### config.mk
export PLATFORM = asap7
export DESIGN_NAME = pipe_hazard_ctrl
export DESIGN_NICKNAME = d
export VERILOG_FILES = /design/src/rtl/pipe_hazard_ctrl.sv
export SDC_FILE = /design/constraint.sdc
export NUM_CORES = 1
export LEC_CHECK = 0
export ABC_CLOCK_PERIOD_IN_PS = 1140
export BUFFER_PORTS_ARGS = -buffer_cell BUFx3_ASAP7_75t_R
export CAP_MARGIN = 5
export CORE_ASPECT_RATIO = 1.4
export CORE_MARGIN = 3
export CORE_UTILIZATION = 45
export CORNER = WC
export CTS_BUF_LIST = BUFx2_ASAP7_75t_R BUFx4_ASAP7_75t_R BUFx8_ASAP7_75t_R
export DETAILED_ROUTE_END_ITERATION = 16
export HOLD_SLACK_MARGIN = 5.0
export PLACE_DENSITY = 0.74
export SYNTH_ARGS = -nofsm -noshare
export SYNTH_HDL_FRONTEND = slang
export SYNTH_SLANG_ARGS = --single-unit
### constraint.sdc
# times in ps, capacitances in fF
create_clock -name clk -period 1140 [get_ports clk]
set_input_delay 57 -clock clk [delete_from_list [all_inputs] [get_ports clk]]
set_output_delay 57 -clock clk [all_outputs]
set_load 5 [all_outputs]
### src/rtl/pipe_hazard_ctrl.sv
// -----------------------------------------------------------------------------
// pipe_hazard_ctrl
//
// Sequencing controller for the 5-stage MIPS pipeline. It drives the load
// enables and flushes of the PC, IF/ID, ID/EX, EX/MEM and MEM/WB registers and
// resolves three events, highest priority first:
//   1. multi-cycle data-memory stalls (req/ready handshake, RUN/MEM_WAIT FSM)
//   2. load-use hazards (one bubble injected into EX)
//   3. taken branches (the wrong-path instruction in IF/ID is flushed)
// It also keeps a saturating count of cycles in which the PC was held.
//
// Optional feature macro: PIPE_MEM_TIMEOUT_EN
//   When defined, a MEM_WAIT lasting MEM_TIMEOUT cycles is aborted. The
//   controller returns to RUN, squashes the access in WB and sets the sticky
//   mem_error flag. When undefined, MEM_WAIT lasts until mem_ready and
//   mem_error is tied to 0.
//
// Parameters:
//   CNT_W        width of stall_cycles
//   MEM_TIMEOUT  MEM_WAIT cycles before abort (timeout build only)
//
// Ports:
//   clk, rst            rising-edge clock, asynchronous active-high reset
//   id_rs, id_rt        source registers of the instruction in ID
//   ex_mem_read         instruction in EX is a load
//   ex_write_address    destination register of the instruction in EX
//   branch_taken        ID resolved a taken branch/jump
//   mem_access          instruction in MEM is a load/store
//   mem_ready           data memory completes its access this cycle
//   mem_req             data-memory request (follows mem_access)
//   *_ld_en             pipeline register load enables
//   *_flush             pipeline register flushes
//   stall_cycles        saturating count of cycles with pc_ld_en = 0
//   mem_error           sticky memory-timeout flag
// -----------------------------------------------------------------------------
module pipe_hazard_ctrl #(
  parameter int CNT_W       = 16,
  parameter int MEM_TIMEOUT = 64
) (
  input  logic             clk,
  input  logic             rst,
  input  logic [4:0]       id_rs,
  input  logic [4:0]       id_rt,
  input  logic             ex_mem_read,
  input  logic [4:0]       ex_write_address,
  input  logic             branch_taken,
  input  logic             mem_access,
  input  logic             mem_ready,
  output logic             mem_req,
  output logic             pc_ld_en,
  output logic             if_id_ld_en,
  output logic             id_ex_ld_en,
  output logic             ex_mem_ld_en,
  output logic             mem_wb_ld_en,
  output logic             if_id_flush,
  output logic             id_ex_flush,
  output logic             mem_wb_flush,
  output logic [CNT_W-1:0] stall_cycles,
  output logic             mem_error
);

  typedef enum logic [0:0] {
    RUN      = 1'b0,
    MEM_WAIT = 1'b1
  } state_t;

  state_t state, state_nxt;
  logic   load_use;
  logic   mem_stall;
  logic   timeout;

  // Register 0 is hardwired to zero, so a load targeting it never creates a
  // real dependency.
  assign load_use = ex_mem_read && (ex_write_address != 5'd0) &&
                    ((ex_write_address == id_rs) || (ex_write_address == id_rt));

`ifdef PIPE_MEM_TIMEOUT_EN
  localparam int WAIT_W = $clog2(MEM_TIMEOUT + 1);

  logic [WAIT_W-1:0] wait_cnt;

  // Fires in the MEM_WAIT cycle after MEM_TIMEOUT stalled wait cycles; a late
  // mem_ready in that same cycle still completes the access normally.
  assign timeout = (state == MEM_WAIT) && !mem_ready &&
                   (wait_cnt == WAIT_W'(MEM_TIMEOUT));

  // The counter is held at zero in RUN, so every MEM_WAIT entry starts fresh.
  always_ff @(posedge clk or posedge rst) begin
    if (rst) begin
      wait_cnt  <= '0;
      mem_error <= 1'b0;
    end else begin
      if (state == RUN) begin
        wait_cnt <= '0;
      end else if (!timeout) begin
        wait_cnt <= wait_cnt + 1'b1;
      end
      if (timeout) begin
        mem_error <= 1'b1;
      end
    end
  end
`else
  assign timeout   = 1'b0;
  assign mem_error = 1'b0;
`endif

  // In RUN the stall needs a live access; once in MEM_WAIT the access is
  // already committed, so only mem_ready releases it.
  assign mem_stall = !timeout &&
                     (((state == RUN) && mem_access && !mem_ready) ||
                      ((state == MEM_WAIT) && !mem_ready));

  assign mem_req = mem_access;

  // NOTE: sequential state uses non-blocking (<=) so every register samples
  // the pre-edge values; the combinational block below uses blocking (=).
  always_ff @(posedge clk or posedge rst) begin
    if (rst) begin
      state <= RUN;
    end else begin
      state <= state_nxt;
    end
  end

  // NOTE: every output gets a default before the priority chain, so no path
  // leaves a signal unassigned and no latch is inferred.
  always_comb begin
    state_nxt    = state;
    pc_ld_en     = 1'b1;
    if_id_ld_en  = 1'b1;
    id_ex_ld_en  = 1'b1;
    ex_mem_ld_en = 1'b1;
    mem_wb_ld_en = 1'b1;
    if_id_flush  = 1'b0;
    id_ex_flush  = 1'b0;
    mem_wb_flush = 1'b0;

    if (timeout) begin
      // Treat the aborted access as done, but keep it out of WB.
      mem_wb_flush = 1'b1;
      state_nxt    = RUN;
    end else if (mem_stall) begin
      // Freeze everything up to MEM; WB keeps draining and receives a bubble.
      pc_ld_en     = 1'b0;
      if_id_ld_en  = 1'b0;
      id_ex_ld_en  = 1'b0;
      ex_mem_ld_en = 1'b0;
      mem_wb_flush = 1'b1;
      state_nxt    = MEM_WAIT;
    end else begin
      state_nxt = RUN;
      if (load_use) begin
        // Hold PC and IF/ID; the branch (if any) re-resolves next cycle.
        pc_ld_en    = 1'b0;
        if_id_ld_en = 1'b0;
        id_ex_flush = 1'b1;
      end else if (branch_taken) begin
        if_id_flush = 1'b1;
      end
    end
  end

  // Saturating stall counter; never wraps back to zero.
  always_ff @(posedge clk or posedge rst) begin
    if (rst) begin
      stall_cycles <= '0;
    end else if (!pc_ld_en && (stall_cycles != {CNT_W{1'b1}})) begin
      stall_cycles <= stall_cycles + 1'b1;
    end
  end

endmodule

==> results of run 1 <==
==> final cells by class <==
type | instances | area, um^2 | share of cell area
Multi-Input combinational cell | 67 | 8.43 | 0.375
Sequential cell | 17 | 6.44 | 0.286
Timing Repair Buffer | 44 | 3.85 | 0.171
Tap cell | 50 | 1.46 | 0.0648
Inverter | 25 | 1.20 | 0.0531
Tie cell | 19 | 0.831 | 0.0369
Clock buffer | 4 | 0.292 | 0.0130
==> final timing paths <==
check | to | slack (ps) | depth (start not counted)
setup / recovery | stall_cycles[1] | 603 | 5
hold / removal | state | 29 | 2
setup reg to reg | stall_cycles[1] | 603 | 5
hold reg to reg | stall_cycles[6] | 90 | 1
max in group asynchronous | stall_cycles[11] | 1054 | 2
min in group asynchronous | state | 37 | 2
==> logic make-up (layout without fill, tap and decap cells) <==
logic type                count (synthesis)  in the layout  share of synthesized area
AOI/OAI and AO/OA                        17             17                      0.117
and+or+nand+nor                          27             27                      0.158
xor gates and xnor gates                 23             23                      0.226
DFF                                      17             17                      0.383
other                                     2             19                    0.00520
buffers and inverters                    34             73                      0.110
==> where the power goes <==
group	leakage, nW	total, mW	switching, mW	internal [mW]
Sequential	44.7	0.0296	0.00785	0.0217
Clock	3.77	0.00706	0.00428	0.00278
Combinational	182	0.0404	0.0215	0.0188
==> registers in the layout, summed over array words and instances (netlist names) <==
register and flops:
stall_cycles 16, state 1
==> cell usage in the layout, fill, tap and decap left out, drive strengths merged, types with 2 or more instances in the layout <==
cell and count:
AND2 2, AND5 2, BUF 48, DFFASRHQN 17
INV 25, NOR2 6, OA211 14, OR2 3
OR3 5, OR5 5, TIEHI 18, XNOR2 23
==> stage by stage <==
step           power [mW]  instances  cell area, um^2  hold WS (ps)   util
2_1_floorplan      0.0576        137             17.6          82.7      -
3_3_place_gp       0.0704        222             22.2          91.3  0.641
3_5_place_dp       0.0712        222             22.2          91.7  0.641
4_1_cts            0.0780        226             22.5          30.7  0.650
5_1_grt            0.0802        226             22.5          29.6  0.650
6_report           0.0771        226             22.5          29.0  0.650
==> routing by layer <==
layer  wire length [um]  vias to the layer above  GRT usage  share of wire
M6                    0                        0          0              0
M3                  208                       85     0.0693           0.47
M4                   96                       19     0.0402           0.22
M5                   27                        0     0.0194          0.062
M7                    0                        -          0              0
M1                    -                      463          -              -
M2                  106                      659     0.0457           0.24
==> worst reg2reg max path: cells and delay by family (launching register included) <==
family	cells	stage delay [ps]
compound gates	1	82
xor+xnor	1	21
flops	1	128
simple gates	3	280
==> impl_metrics.yaml, run 1 <==
status:
  status: "completed"
synth:
  ys_ff_latch: 17
  async_flop_share: 1.00
  syn_area_um2: 16.8
  synthTopCellsByArea: "DFFASRHQNx1 38%, XNOR2x2 14%, OA211x2 9.7%, XNOR2x1 8.3%, INVx1 6.2%"
  ys_top_cells_by_count: "24 x INVx1, 17 x DFFASRHQNx1, 15 x XNOR2x2, 14 x OA211x2, 9 x BUFx2"
  synth_most_common_cell: "INVx1"
  seq_area_frac_synth: 0.383
  synthFlopType: "DFFASRHQNx1"
  yosys_warnings: 1
  synth_cells: 120
  synth_area_leader_cell: "DFFASRHQNx1"
  postSynthAreaPerCell_um2: 0.140
  synth_cell_types: 22
  yosysTopAreaCellShare: 0.383
sta:
  rsz0062_at_grt: "no"
  max_freq_mhz: 1860
  slew_viol_final: 0
  post-route-period-util: 0.471
  skew_ps: 4.95
  max_slew_margin: 0.295
  setup_violations: 0
  hold_viol_final: 0
  fin_tns_setup_ps: 0
  setup_ws_ps: 603
  final.min_clock_period_ps: 537
  max_slew.worst_pin.slew_ps: 226
detailed_routing:
  wl_um: 438
  firstDrtPassIters: 2
  via_per_inst: 5.42
  drc_errors: 0
  wl_per_cell_um: 1.94
  drtAntennaViolNets: 0
  drt_iter0_markers: 8
  vias: 1226
grt:
  grt_use_total: 0.0352
  grt_pass1_vias: 1224
  grt_pass1_wl_um: 648
  grt_max_degree: 20
  grt_overflow: 0
worst_setup_path:
  path_cells: "OR5x1, OR4x1, OR5x1, OA211x2, XNOR2x1"
  cp.required_ps: 1179
  critPathLaunchType: "flip-flop"
  max_stage_delay_ps: 128
  cpMostUsedCell: "OR5x1"
  critPathKind: "reg2reg"
  slowest_stage: "DFFASRHQNx1"
  startpoint: "stall_cycles[1]"
  path_buf_inv: 0
  cp_top_family: "simple AND/OR/NAND/NOR gates"
  cp-end-kind: "flip-flop"
  r2r-start: "stall_cycles[1]"
  arrival_ps: 577
  path_max_fanout: 8
min_path:
  min_path_type: "in2reg"
  hold_start: "mem_ready"
place:
  routabilityCongestion: 0.485
  hpwlAfterDp_um: 381
  port_buffers: 44
  place_ws_ps: 606
pwr:
  total_leakage_power_nw: 230
  ir_drop_mv: 1.30
  power_density_nw_per_um2: 3430
cells_and_area:
  nets: 198
  fillers: 211
  drive_above_1_share: 0.477
  diodes: 0
  synthToLayoutAreaGrowth_pct: 33.8
clock_network:
  ctsHtreeMaxLevel: 1
  cts.clk_slew.worst_paths_ps: 45
  clk_latency_ps: 66
  cts_hold_buf: 0
  cts_tree: "built"
  cts.sinks: 17
  clk_path_buf_depth: 2
  cts-resized-gates: 0
  cts_root_buf: "BUFx2"
  cts_setup_buffers: 0
  cts_made_buffers: 3
floorplan:
  die_y_um: 13.2
  die-area_um2: 148
  start_util: 0.485
  num_rows: 25
  ios: 47
  fp.dieW_um: 11.2
  core_area_um2: 34.6
flow_run:
  drv_cap: 0
Power figures use the tool's default switching activity.
==> run 2: changes to the inputs <==
ABC_CLOCK_PERIOD_IN_PS = 470   (was 1140)
PLACE_DENSITY = 0.76   (was 0.74)
clock period = 470 ps   (was 1140 ps; I/O delays follow)
==> run 2 against run 1 <==
  * Critical path depth did not move
  * Via count increased by 3.8%
  * Combinational power grew to 3.0 times the previous value
  * Sequential power up 110%
  * Die area stayed put
  * Design area up 5.8%
  * Hold slack got worse by 25 ps
  * Wire length shrank 2.1%
  * Setup slack worse by 600 ps
  * Sequential share of layout area fell by 1.6 points
  * Fmax rose by 15%
  * Largest cell class unchanged
==> impl_metrics.yaml, run 2 (synthesized netlist as in run 1, its figures left out) <==
detailed_routing:
  drt_iter0_markers: 32
  vias: 1273
  wl_um: 429
  drt-m2-wl_um: 128
  wl_per_cell_um: 1.76
  wl_m3_um: 183
  drtAntennaViolNets: 0
  firstDrtPassIters: 4
  drc_errors: 0
  via_per_inst: 5.22
  wl_m4_um: 93
clock_network:
  cts.clk_slew.worst_paths_ps: 45
  cts_root_buf: "BUFx2"
  cts_tree: "built"
  cts-resized-gates: 0
  clk_path_buf_depth: 2
  cts_made_buffers: 3
  clk_latency_ps: 65
  ctsHtreeMaxLevel: 1
  cts.sinks: 17
worst_setup_path:
  max_stage_delay_ps: 103
  path_cells: "OR5x1, OR4x1, OR5x1, OA211x2, NOR2x1"
  slowest_stage: "DFFASRHQNx1"
  cp.required_ps: 505
  path_max_fanout: 8
  cpMostUsedCell: "OR5x1"
  critPathLaunchType: "flip-flop"
  critPathKind: "reg2reg"
  arrival_ps: 504
  cp-end-kind: "flip-flop"
cells_and_area:
  fillers: 206
  synthToLayoutAreaGrowth_pct: 41.6
  seqCellArea_um2: 6.44
  instances_no_fill: 244
  most-common-layout-cells: "44 x BUFx3, 24 x INVx1, 22 x BUFx2"
  largest_register_ffs: 16
  diodes: 0
  final_common_cell: "BUFx3"
  nets: 216
  drive_above_1_share: 0.526
  fin_area_um2: 23.8
  multi_input_area_um2: 8.43
  top_register: "stall_cycles"
  largestRegisters: "stall_cycles x16, state x1"
floorplan:
  fp.dieW_um: 11.2
  core_area_um2: 34.6
  start_util: 0.485
  num_rows: 25
  die-area_um2: 148
  die_y_um: 13.2
  ios: 47
grt:
  grt_use_total: 0.0347
  grt_pass1_wl_um: 638
  grt_overflow: 0
  grt_max_degree: 18
  grt_pass1_vias: 1226
sta:
  slew_viol_final: 0
  max_slew.worst_pin.slew_ps: 223
  rsz0062_at_grt: "yes"
  max_slew_margin: 0.303
  skew_ps: 5.96
  setup_violations: 0
  max_freq_mhz: 2130
  final.min_clock_period_ps: 469
  hold_viol_final: 0
  post-route-period-util: 0.998
place:
  postPlaceCellArea_um2: 23.2
  port_buffers: 44
  routabilityCongestion: 0.483
  hpwlAfterDp_um: 384
  dp.cells: 235
min_path:
  min_path_type: "in2async"
pwr:
  p_total_uw: 199
  ir_drop_mv: 3.25
  power_density_nw_per_um2: 8370
  total_leakage_power_nw: 251
status:
  status: "completed"
flow_run:
  drv_cap: 0
[run 2: cell types whose count changed in the layout (fill, tap and decap cells not counted)]
cell,change
BUFx2,+18
[run 2: timing repair]
action | CTS | global route
setup buffers | 1 | 3
hold endpoints to repair | 1 | 0
endpoints found under the setup margin | 4 | 7
hold buffers | 1 | 0
[run 2: through the flow]
step	utilization	setup slack (ps)	hold slack (ps)	setup TNS, ps
final	0.688	1.02	4.22	0
after floorplan	-	-15.0	49.2	-93.5
after global placement	0.669	8.53	65.7	0
after CTS	0.681	3.66	6.11	0
after detailed placement	0.669	2.14	66.3	0
after global routing	0.688	-6.42	8.51	-19.1
[run 2: cell type report]
type	instances	area share
Multi-Input combinational cell	67	0.354
Sequential cell	17	0.271
Timing Repair Buffer	62	0.217
Tap cell	50	0.0612
Inverter	25	0.0502
Tie cell	19	0.0349
Clock buffer	4	0.0122
[run 2: layer usage]
layer | track usage | up-vias | part of all wire
M2 | 0.0536 | 671 | 0.30
M1 | - | 500 | -
M7 | 0 | - | 0
M5 | 0.0173 | 0 | 0.056
M3 | 0.0633 | 83 | 0.43
M6 | 0 | 0 | 0
M4 | 0.0386 | 19 | 0.22
[run 2: where the power goes]
| part | leakage (nW) | switching, mW | internal (mW) | total [mW] |
|---|---|---|---|---|
| logic | 202 | 0.0640 | 0.0558 | 0.120 |
| registers | 44.7 | 0.00999 | 0.0527 | 0.0627 |
| clock network | 3.77 | 0.00986 | 0.00673 | 0.0166 |
[run 2: worst paths after layout]
path,start,end,slack (ps),depth (start not counted)
setup / recovery,stall_cycles[9],stall_cycles[0],1,5
hold / removal,rst,stall_cycles[9],4,2
setup reg to reg,stall_cycles[9],stall_cycles[0],1,5
hold reg to reg,stall_cycles[6],stall_cycles[6],90,1
max in group asynchronous,rst,stall_cycles[1],416,2
min in group clk,mem_ready,state,11,3
[run 2: critical path, delay by kind of cell (launching register included)]
family / cells / cell delay (ps)
compound gates: 1 / 78
flops: 1 / 103
simple gates: 4 / 258
==> run 3: changes to the inputs <==
ABC_AREA = 1   (was unset)
PLACE_DENSITY = 0.73   (was 0.76)
==> run 3 against run 2 <==
  * Design area grew 27%
  * Via count is 23% higher
  * Wire length grew 18%
  * Critical path depth increased by 1
  * Synthesized area up 43%
  * Clock power is essentially flat
  * Largest power group unchanged
  * First-iteration DRC count is 75% lower
  * Register-to-register slack improved by 33 ps
  * Core utilization is 9.6 points lower
  * Critical path type is now reg2out
  * Die area grew 21%
==> impl_metrics.yaml, run 3 <==
worst_setup_path:
  rrSetupSlack_ps: 34
  critPathLaunchType: "flip-flop"
  path_max_fanout: 17
  critPathKind: "reg2out"
  slowest_stage: "DFFASRHQNx1"
  reg2reg_depth: 8
  max_stage_delay_ps: 89
  r2r-start: "stall_cycles[0]"
  arrival_ps: 425
  cp-end-kind: "output port"
  cp.required_ps: 447
  r2r_end: "stall_cycles[3]"
  path_cells: "INVx1, OA21x2, INVx1, BUFx2, AND3x1, BUFx3"
  cpMostUsedCell: "INVx1"
cells_and_area:
  drive_above_1_share: 0.447
  fillers: 282
  diodes: 0
  final_common_cell: "BUFx3"
  synthToLayoutAreaGrowth_pct: 25.7
  top_register: "stall_cycles"
  nets: 257
  post-route-util: 0.592
  fin_area_um2: 30.2
  instances_no_fill: 297
  multi_input_area_um2: 15.1
  seqCellArea_um2: 6.44
  largest_register_ffs: 16
  largestRegisters: "stall_cycles x16, state x1"
  most-common-layout-cells: "45 x BUFx3, 21 x NOR2x1, 21 x AOI21x1"
synth:
  syn_area_um2: 24.0
  ys_ff_latch: 17
  ys_top_cells_by_count: "21 x AOI21x1, 21 x NOR2x1, 18 x INVx1, 17 x DFFASRHQNx1"
  postSynthAreaPerCell_um2: 0.140
  yosys_warnings: 1
  async_flop_share: 1.00
  synthFlopType: "DFFASRHQNx1"
  synth_area_leader_cell: "DFFASRHQNx1"
  synth_cell_types: 28
  seq_area_frac_synth: 0.268
  synthTopCellsByArea: "DFFASRHQNx1 27%, AOI21x1 10%, AOI211x1 9.5%, XOR2x2 8.7%, NOR2x1 7.6%"
  synth_cells: 172
  yosysTopAreaCellShare: 0.268
clock_network:
  cts.sinks: 17
  cts_tree: "built"
  clk_latency_ps: 68
  ctsHtreeMaxLevel: 1
  cts_setup_buffers: 0
  cts_root_buf: "BUFx2"
  cts.clk_slew.worst_paths_ps: 48
  cts_made_buffers: 3
  clk_path_buf_depth: 2
grt:
  grt_pass1_wl_um: 801
  grt_max_degree: 18
  grt_overflow: 0
  grt_use_total: 0.0355
  grt_pass1_vias: 1597
detailed_routing:
  drt-m2-wl_um: 147
  wl_um: 507
  drt_iter0_markers: 8
  drc_errors: 0
  via_per_inst: 5.28
  drtAntennaViolNets: 0
  wl_m4_um: 86
  wl_per_cell_um: 1.71
  wl_m3_um: 234
  vias: 1567
  firstDrtPassIters: 2
sta:
  rsz0062_at_grt: "no"
  hold_viol_final: 0
  fin_tns_setup_ps: 0
  max_freq_mhz: 2230
  skew_ps: 6.76
  final.min_clock_period_ps: 448
  max_slew_margin: 0.290
  max_slew.worst_pin.slew_ps: 227
  setup_violations: 0
  slew_viol_final: 0
  holdWs_ps: 22.7
  post-route-period-util: 0.954
place:
  port_buffers: 44
  hpwlAfterDp_um: 432
  postPlaceCellArea_um2: 29.7
  routabilityCongestion: 0.486
  dp.cells: 290
pwr:
  p_seq_frac: 0.254
  power_density_nw_per_um2: 7820
  total_leakage_power_nw: 298
  switchingPower_uw: 115
  sw_frac_of_total: 0.485
  ir_drop_mv: 1.39
  clock_power_share: 0.071
  pwr-share-comb: 0.674
  cell_internal_pwr_uw: 121
min_path:
  min_path_type: "in2reg"
  hold_start: "mem_access"
  hold_depth: 3
  hold_end: "state"
floorplan:
  num_rows: 31
  start_util: 0.471
  die-area_um2: 178
  die_y_um: 14.6
  ios: 47
  core_area_um2: 51.1
  fp.dieW_um: 12.2
flow_run:
  drv_cap: 0
status:
  status: "completed"
run 3: layer usage:
layer  share of wire  GRT usage
M2              0.29     0.0585
M3              0.46     0.0685
M4              0.17     0.0279
M5             0.077     0.0210
M6                 0          0
M7                 0          0
run 3: cells by family (layout without fill, tap and decap cells):
logic type | after synthesis | after routing | synth area share
XOR/XNOR | 20 | 20 | 0.135
AND/OR/NAND/NOR | 57 | 57 | 0.272
flip-flops | 17 | 17 | 0.268
AO/OA/AOI/OAI | 40 | 40 | 0.222
buffers and inverters | 36 | 82 | 0.0995
other | 2 | 19 | 0.00364
run 3: power by group through the flow:
stage / registers (mW) / clock network (mW) / logic, mW
2_1_floorplan: 0.0608 / 0 / 0.128
3_3_place_gp: 0.0610 / 0 / 0.161
3_5_place_dp: 0.0613 / 0 / 0.162
4_1_cts: 0.0602 / 0.0172 / 0.162
5_1_grt: 0.0610 / 0.0181 / 0.169
6_report: 0.0601 / 0.0169 / 0.159
run 3: worst max path at each step:
stage | to | start | slack (ps)
after CTS | if_id_flush | state | 18
after detailed placement | stall_cycles[9] | stall_cycles[0] | 39
final | if_id_flush | state | 22
after global placement | stall_cycles[3] | stall_cycles[0] | 48
after global routing | if_id_flush | state | 4
after floorplan | stall_cycles[11] | stall_cycles[0] | 24
run 3: layout make-up:
| type | instances | area share |
|---|---|---|
| multi-input combinational | 117 | 0.500 |
| clock inverter | 1 | 0.00193 |
| clock buffer | 3 | 0.00724 |
| timing repair buffer | 53 | 0.150 |
| tap | 62 | 0.0598 |
| sequential | 17 | 0.213 |
| inverter | 25 | 0.0405 |
| tie | 19 | 0.0275 |
run 3: timing repair:
action / CTS / global route
hold buffers: 3 / 0
endpoints found under the setup margin: 0 / 0
resized for setup: 0 / 0
hold endpoints to repair: 2 / 0
run 3: critical path, delay by kind of cell (launching register included):
kind	cells	cell delay, ps
AOI/OAI and AO/OA	1	48
and+or+nand+nor	1	52
DFF	1	89
buffers and inverters	4	164
run 3: per-stage QoR:
step,setup WS [ps],power (mW)
after CTS,18.4,0.240
after global routing,3.97,0.248
after detailed placement,38.6,0.223
final,21.8,0.236
after global placement,48.0,0.222
after floorplan,24.1,0.189
